### src/rtl/spi_shift_engine.sv
// SPI shift engine: serialises one word onto mosi and collects one word from miso,
//   paced by strobes from an external clk/cs generator.
// Latency: start pulses 1 cycle after acceptance; rx_valid pulses 1 cycle after the DONE state.
// Backpressure: start_req is ignored while busy=1, and a request made then is not queued.
//
// Optional feature:
//   `define SPI_SHIFT_LOOPBACK_EN adds the loopback input. With loopback=1, rx sampling
//   uses the registered mosi instead of miso. Without the macro, rx always samples miso.
//
// Ports:
//   clk, reset      rising-edge clock, synchronous active-high reset
//   start_req       request one transfer (accepted in IDLE only)
//   tx_data         word to send, right-justified (sampled on acceptance)
//   data_len        transfer length in bits (sampled on acceptance)
//   msb_first       bit order (sampled on acceptance)
//   spi_cs          active-low chip select from the generator
//   tx_shift_en     generator strobe: present the next bit on mosi
//   rx_shift_en     generator strobe: sample the serial input
//   miso            serial input, already synchronised
//   loopback        (only with SPI_SHIFT_LOOPBACK_EN) sample mosi instead of miso
//   start           one-cycle kick to the generator
//   mosi            registered serial output
//   busy            high from acceptance until the return to IDLE
//   rx_data         received word, right-justified, held until the next completion
//   rx_valid        one-cycle pulse; rx_data is valid in the same cycle
module spi_shift_engine #(
  parameter int DATA_W = 16  // maximum word width, 8..32
) (
  input  logic              clk,
  input  logic              reset,
  input  logic              start_req,
  input  logic [DATA_W-1:0] tx_data,
  input  logic [7:0]        data_len,
  input  logic              msb_first,
  input  logic              spi_cs,
  input  logic              tx_shift_en,
  input  logic              rx_shift_en,
  input  logic              miso,
`ifdef SPI_SHIFT_LOOPBACK_EN
  input  logic              loopback,
`endif
  output logic              start,
  output logic              mosi,
  output logic              busy,
  output logic [DATA_W-1:0] rx_data,
  output logic              rx_valid
);

  localparam logic [1:0] ST_IDLE    = 2'd0;
  localparam logic [1:0] ST_WAIT_CS = 2'd1;
  localparam logic [1:0] ST_SHIFT   = 2'd2;
  localparam logic [1:0] ST_DONE    = 2'd3;

  localparam logic [7:0] DATA_W_8 = 8'(DATA_W);

  logic [1:0]        state;
  logic [DATA_W-1:0] tx_sr;
  logic [DATA_W-1:0] rx_sr;
  logic [7:0]        len_q;
  logic [7:0]        bit_cnt;
  logic              msb_q;
  logic [7:0]        len_clamped;
  logic              rx_bit;

  // Transfers longer than the register still run for data_len strobes.
  // Only the first DATA_W bits carry data, so the alignment shifts use the clamped length.
  assign len_clamped = (data_len > DATA_W_8) ? DATA_W_8 : data_len;

`ifdef SPI_SHIFT_LOOPBACK_EN
  assign rx_bit = loopback ? mosi : miso;
`else
  assign rx_bit = miso;
`endif

  assign busy = (state != ST_IDLE);

  always_ff @(posedge clk) begin
    if (reset) begin
      state    <= ST_IDLE;
      start    <= 1'b0;
      mosi     <= 1'b0;
      rx_valid <= 1'b0;
      rx_data  <= '0;
      tx_sr    <= '0;
      rx_sr    <= '0;
      len_q    <= '0;
      bit_cnt  <= '0;
      msb_q    <= 1'b0;
    end else begin
      start    <= 1'b0;
      rx_valid <= 1'b0;
      case (state)
        ST_IDLE: begin
          mosi <= 1'b0;
          if (start_req) begin
            msb_q   <= msb_first;
            len_q   <= len_clamped;
            // MSB-first: left-align the word so that the outgoing bit always sits at
            // DATA_W-1. A shift of DATA_W (length 0) empties the register.
            tx_sr   <= msb_first ? (tx_data << (DATA_W_8 - len_clamped)) : tx_data;
            rx_sr   <= '0;
            bit_cnt <= '0;
            start   <= 1'b1;
            state   <= ST_WAIT_CS;
          end
        end

        ST_WAIT_CS: begin
          mosi <= 1'b0;
          if (!spi_cs) begin
            state <= ST_SHIFT;
          end
        end

        ST_SHIFT: begin
          // Zeros are shifted in, so strobes past DATA_W drive mosi low.
          if (tx_shift_en) begin
            if (msb_q) begin
              mosi  <= tx_sr[DATA_W-1];
              tx_sr <= {tx_sr[DATA_W-2:0], 1'b0};
            end else begin
              mosi  <= tx_sr[0];
              tx_sr <= {1'b0, tx_sr[DATA_W-1:1]};
            end
          end
          if (rx_shift_en) begin
            if (msb_q) begin
              rx_sr <= {rx_sr[DATA_W-2:0], rx_bit};
            end else begin
              rx_sr <= {rx_bit, rx_sr[DATA_W-1:1]};
            end
            if (bit_cnt != 8'hFF) begin
              bit_cnt <= bit_cnt + 8'd1;
            end
          end
          if (spi_cs) begin
            state <= ST_DONE;
          end
        end

        ST_DONE: begin
          mosi     <= 1'b0;
          // LSB-first data enters at the top of the register and is right-justified here.
          // With length 0 the shift is DATA_W, so the result is zero.
          rx_data  <= msb_q ? rx_sr : (rx_sr >> (DATA_W_8 - len_q));
          rx_valid <= 1'b1;
          state    <= ST_IDLE;
        end

        default: begin
          state <= ST_IDLE;
        end
      endcase
    end
  end

endmodule

### config.mk
export PLATFORM = ihp-sg13g2
export DESIGN_NAME = spi_shift_engine
export DESIGN_NICKNAME = d
export VERILOG_FILES = /design/src/rtl/spi_shift_engine.sv
export SDC_FILE = /design/constraint.sdc
export NUM_CORES = 1
export LEC_CHECK = 0
export ABC_AREA = 1
export BUFFER_PORTS_ARGS = -buffer_cell sg13g2_buf_2
export CAP_MARGIN = 10
export CORE_ASPECT_RATIO = 1.75
export CORE_MARGIN = 17
export CORE_UTILIZATION = 45
export CTS_BUF_LIST = sg13g2_buf_8
export DETAILED_ROUTE_END_ITERATION = 10
export PLACE_DENSITY = 0.61
export SETUP_SLACK_MARGIN = 0.02
export SLEW_MARGIN = 20
export SYNTH_ARGS = -nofsm -noshare
export SYNTH_HDL_FRONTEND = slang
export SYNTH_SLANG_ARGS = --single-unit
### constraint.sdc
create_clock -name clk -period 1.9 [get_ports clk]
set_input_delay 0.38 -clock clk [delete_from_list [all_inputs] [get_ports clk]]
set_output_delay 0.38 -clock clk [all_outputs]
set_load 0.01 [all_outputs]
Yosys cells after proc, flatten, opt, wreduce, memory -nomap -nowiden
Cells that the tools add are included.
Widths: inputs -> output; s select.

word-level totals
  output and inout bits = 20
  logic and storage cells = 52
  input port bits = 32
  flip-flop bits (word level) = 62

cells by class
  reduce and logical (&&, ||, !) cells = 9
  equality and inequality tests = 8
  bitwise gates (word level) = 1
  $add $sub $neg = 2
  order comparisons = 1
  shifts and indexed selects = 2
  mux-type cells = 20

operators with widths
  operator             number
  $mux 16              8
  $pmux 16 s2          2
  $shl 16x8->16        1
  $shr 16x8->16        1
  $sub 5x8->8 const A  2
  $ne 2x2->1 const B   5
  $reduce_and 3->1     3
  $gt 8x5->1 const B   1
  $mux 8               1
  $pmux 2 s4           1
  $mux 2               3
  $eq 2x2->1 const B   2
  $mux 1               4
  $reduce_bool 2->1    2
  $reduce_or 3->1      1
  $eq 2x1->1 const B   1
  $logic_not 2->1      1
  $pmux 1 s2           1
  $reduce_and 2->1     1
  $reduce_or 2->1      1
  $not 1->1            1

Depth between registers and ports, before layout
  word-level depth = 7
  depth in mapped cells = 16
  mapped depth without buffers = 15

Worst setup path before layout
No wires, ideal clock.

  path kind = input-to-reg
  start = input data_len[0]
  end = register tx_sr[15]
  path slack = 358 ps
  stages on the path = 12
  required time = 1774 ps
  library setup time = 126 ps
  buffers on the path = 4
  arrival time = 1416 ps
  path through = buf_4 -> nand4_1 -> buf_4 -> nand2_2 -> buf_8 -> xnor2_1 -> buf_8 -> nand3_1 -> nand3_1 -> nand3_1 -> nand2_1 -> a21oi_1

between the ends
  longest elaborated chain between the ends = 7

ends and longest elaborated chain
  what                  line  text
  from (decl)           33    input logic [7:0] data_len,
  $gt 8x5->1            67    assign len_clamped = (data_len > DATA_W_8) ? DATA_W_8 : data_len;
  $mux 8 *              67
  $sub 5x8->8 *         100   tx_sr <= msb_first ? (tx_data << (DATA_W_8 - len_clamped)) : tx_data;
  $shl 16x8->16 *       100
  $mux 16 *             100
  $mux 16 *             95    if (start_req) begin
  $pmux 16 s2 *         92    case (state)
  to (signal assigned)  100
  to (signal assigned)  120   tx_sr <= {tx_sr[DATA_W-2:0], 1'b0};
  to (signal assigned)  123   tx_sr <= {1'b0, tx_sr[DATA_W-1:1]};
  to (decl)             57    logic [DATA_W-1:0] tx_sr;

Every way passes the cells marked *; elsewhere a longest branch is shown, timed or not. The select of a mux whose other input is x is not followed.
A chain may end at the register's enable or synchronous reset.

Final worst setup path
  start = register len_q[0]
  end = register rx_data[8]

between the ends
  longest elaborated chain between the ends = 3

ends and longest elaborated chain
  what                    line  text
  from (decl)             59    logic [7:0] len_q;
  from (signal assigned)  97    len_q <= len_clamped;
  $sub 5x8->8             145   rx_data <= msb_q ? rx_sr : (rx_sr >> (DATA_W_8 - len_q));
  $shr 16x8->16           145
  $mux 16                 145
  to (signal assigned)    145
  to (decl)               45    output logic [DATA_W-1:0] rx_data,

No other way between the ends.

==> flow_summary.ini <==
[timing]
period_needed_ns = 1.68
worst_slew_pin_slew_ns = 0.297
setup_viol = 0
slew_headroom_pct = 88.2
slew_viol_final = 0
max_freq_mhz = 595
skew_ns = 0.00641
finalCritPeriodShare_pct = 88.4
finalHoldViolCount = 0
setup_tns_ns = 0
rsz0062_at_grt = no
drv_fanout = 1

[global_route]
track_usage_pct = 10.1
grt_max_degree = 17
grt_first_pass_wirelength_mm = 34.0
overflow = 0
antenna_found_initial = 0
grt_pass1_vias = 4902

[placed_design]
portBuffers = 51
gp_congestion = 0.534
dp_hpwl_mm = 17.9
dpl_cell_area_um2 = 9510

[cells_and_area]
drive_gt1_share_pct = 10.2
fin_area_um2 = 9940
final-seq-area_um2 = 2890
areaGrowthSynthToFinish_pct = 16.7
multi_input_area_um2 = 4940
nNetsFinal = 899
fillers = 1170
antenna_cells = 0

[run_status]
status = finished, violations left
violations = fanout limit

[hold_path]
min_path_type = in2reg

[floorplanning]
die_area_um2 = 29800
core_area_um2 = 18400
pin_count = 52
taps = 0
die_w_um = 138
num_rows = 47
die_y_um = 216
start_util_pct = 46.3

[yosys]
syn-instance-count = 715
netlist.area_leader.share_pct = 33.9
yosys.area.top_type = dfrbpq_1
ys_ff_latch = 59
yosysUniqueCellTypes = 30
synth.avg_cell_area_um2 = 11.9
synth.most_common_cell = nand2_1
yosysSeqAreaShare_pct = 33.9
synth_warnings = 1
netlist_top_cells_count = nand2_1 (180), a21oi_1 (117), o21ai_1 (77)
synth_area_leaders = dfrbpq_1 (34%), nand2_1 (15%), a21oi_1 (12%)
syn_area_um2 = 8520
synth_flop_cell = dfrbpq_1

[critical_path]
cp-start-kind = flop
required_ns = 2.00
cp_data_arrival_time_ns = 1.78
path_class = reg2reg
cp_max_fo = 7
end_kind = flop

[drt]
postRouteAntennaNets = 0
num_vias = 5336
dr.pass1.iters = 5
wire_per_inst_um = 25.1
drc = 0
vias_per_cell = 6.13
drtIter0Drc = 459
wirelength_mm = 21.8

[clocking]
htree_levels = 4
cts_root_buf = buf_8
clock_latency_ns = 0.23
cts.clk_slew.worst_paths_ns = 0.03
numCtsBuffers = 17
tritoncts = done
clk_path_buf_depth = 2
cts_setup_buffers = 0
cts_sinks = 59
cts_hold_buffers = 0

[flow_run]
drv_cap = 0

[pwr]
p_leak_nw = 552
irDropWorstVdd_mv = 4.69
p_per_area_nw_per_um2 = 358
per-stage QoR:
stage                     setup slack, ns  instances  power (W)  hold slack [ns]  utilization [%]
after floorplan                     0.358        773    0.00230            0.294                -
after global placement             0.0956        848    0.00251            0.302             51.6
after detailed placement           0.0667        848    0.00252            0.312             51.6
after CTS                           0.185        870    0.00357            0.297             54.0
after global routing               0.0597        870    0.00371            0.297             54.0
final                               0.220        870    0.00356            0.312             54.0
critical path, stage by stage, from the launching register on:
cell and delay, ns:
dfrbpq_1 0.24, nor2_2 0.16, nand2_2 0.09, inv_1 0.07
nand2_2 0.06, nand2_2 0.09, nand2_1 0.09, o21ai_1 0.14
nand2b_1 0.10, o21ai_1 0.11, o21ai_1 0.17, nand2_1 0.13
a21oi_1 0.08
flip-flops by register name, summed over array words and instances, names as in the netlist:
name / count
len_q: 5
mosi: 1
msb_q: 1
rx_data: 16
rx_sr: 16
rx_valid: 1
start: 1
state: 2
tx_sr: 16
cell families after synthesis:
kind of cell | Yosys count | share of synthesized area (%)
flops | 59 | 33.9
mux | 3 | 0.639
compound gates | 224 | 25.1
other cells | 1 | 0.0852
xor+xnor | 3 | 0.511
simple gates | 331 | 31.7
buf+inv | 94 | 8.07
layout by cell type (no fill, tap or decap), types with 6 or more instances in the layout:
cell type  count
nand2_2        6
nand2_1      180
buf_1         70
tiehi         59
dfrbpq_1      59
buf_8         17
o21ai_1       77
nor2b_1       16
inv_1         45
nand3_1       57
nor2_1        27
a21o_1        23
nand2b_1      18
buf_2         57
a21oi_1      117
nand4_1       11
where the power goes:
part           internal, W  switching, W  total, W
clock network     0.000657      0.000389   0.00105
logic             0.000220      0.000424  0.000645
registers          0.00180     0.0000705   0.00187
total              0.00268      0.000884   0.00356
final cells by class:
type / count / area share, %
Multi-Input combinational cell: 561 / 49.7
Clock inverter: 5 / 0.274
Timing Repair Buffer: 127 / 10.3
Sequential cell: 59 / 29.1
Inverter: 42 / 2.34
Tie cell: 59 / 4.31
Clock buffer: 17 / 4.03
per-layer routing:
layer,share of wire (%),wire length (um),vias to the layer above,track usage [%]
Metal4,9.9,2160,0,1.43
Metal1,-,-,2707,-
Metal3,31,6700,237,10.7
Metal2,59,12900,2392,31.2
Metal5,0,0,-,0
final timing paths:
kind | start | cells after the start | endpoint | slack [ns]
worst max-delay path | len_q[0] | 12 | rx_data[8] | 0.22
worst min register to register | rx_data[15] | 2 | rx_data[15] | 0.32
worst min-delay path | tx_shift_en | 2 | mosi | 0.31
worst max register to register | len_q[0] | 12 | rx_data[8] | 0.22
repair_timing:
action / in CTS / in global routing
gates resized for setup: 0 / 1
endpoints found under the setup margin: 0 / 1
endpoints found under the hold margin: 0 / 0
No activity file was read; power rests on OpenSTA's default activity.
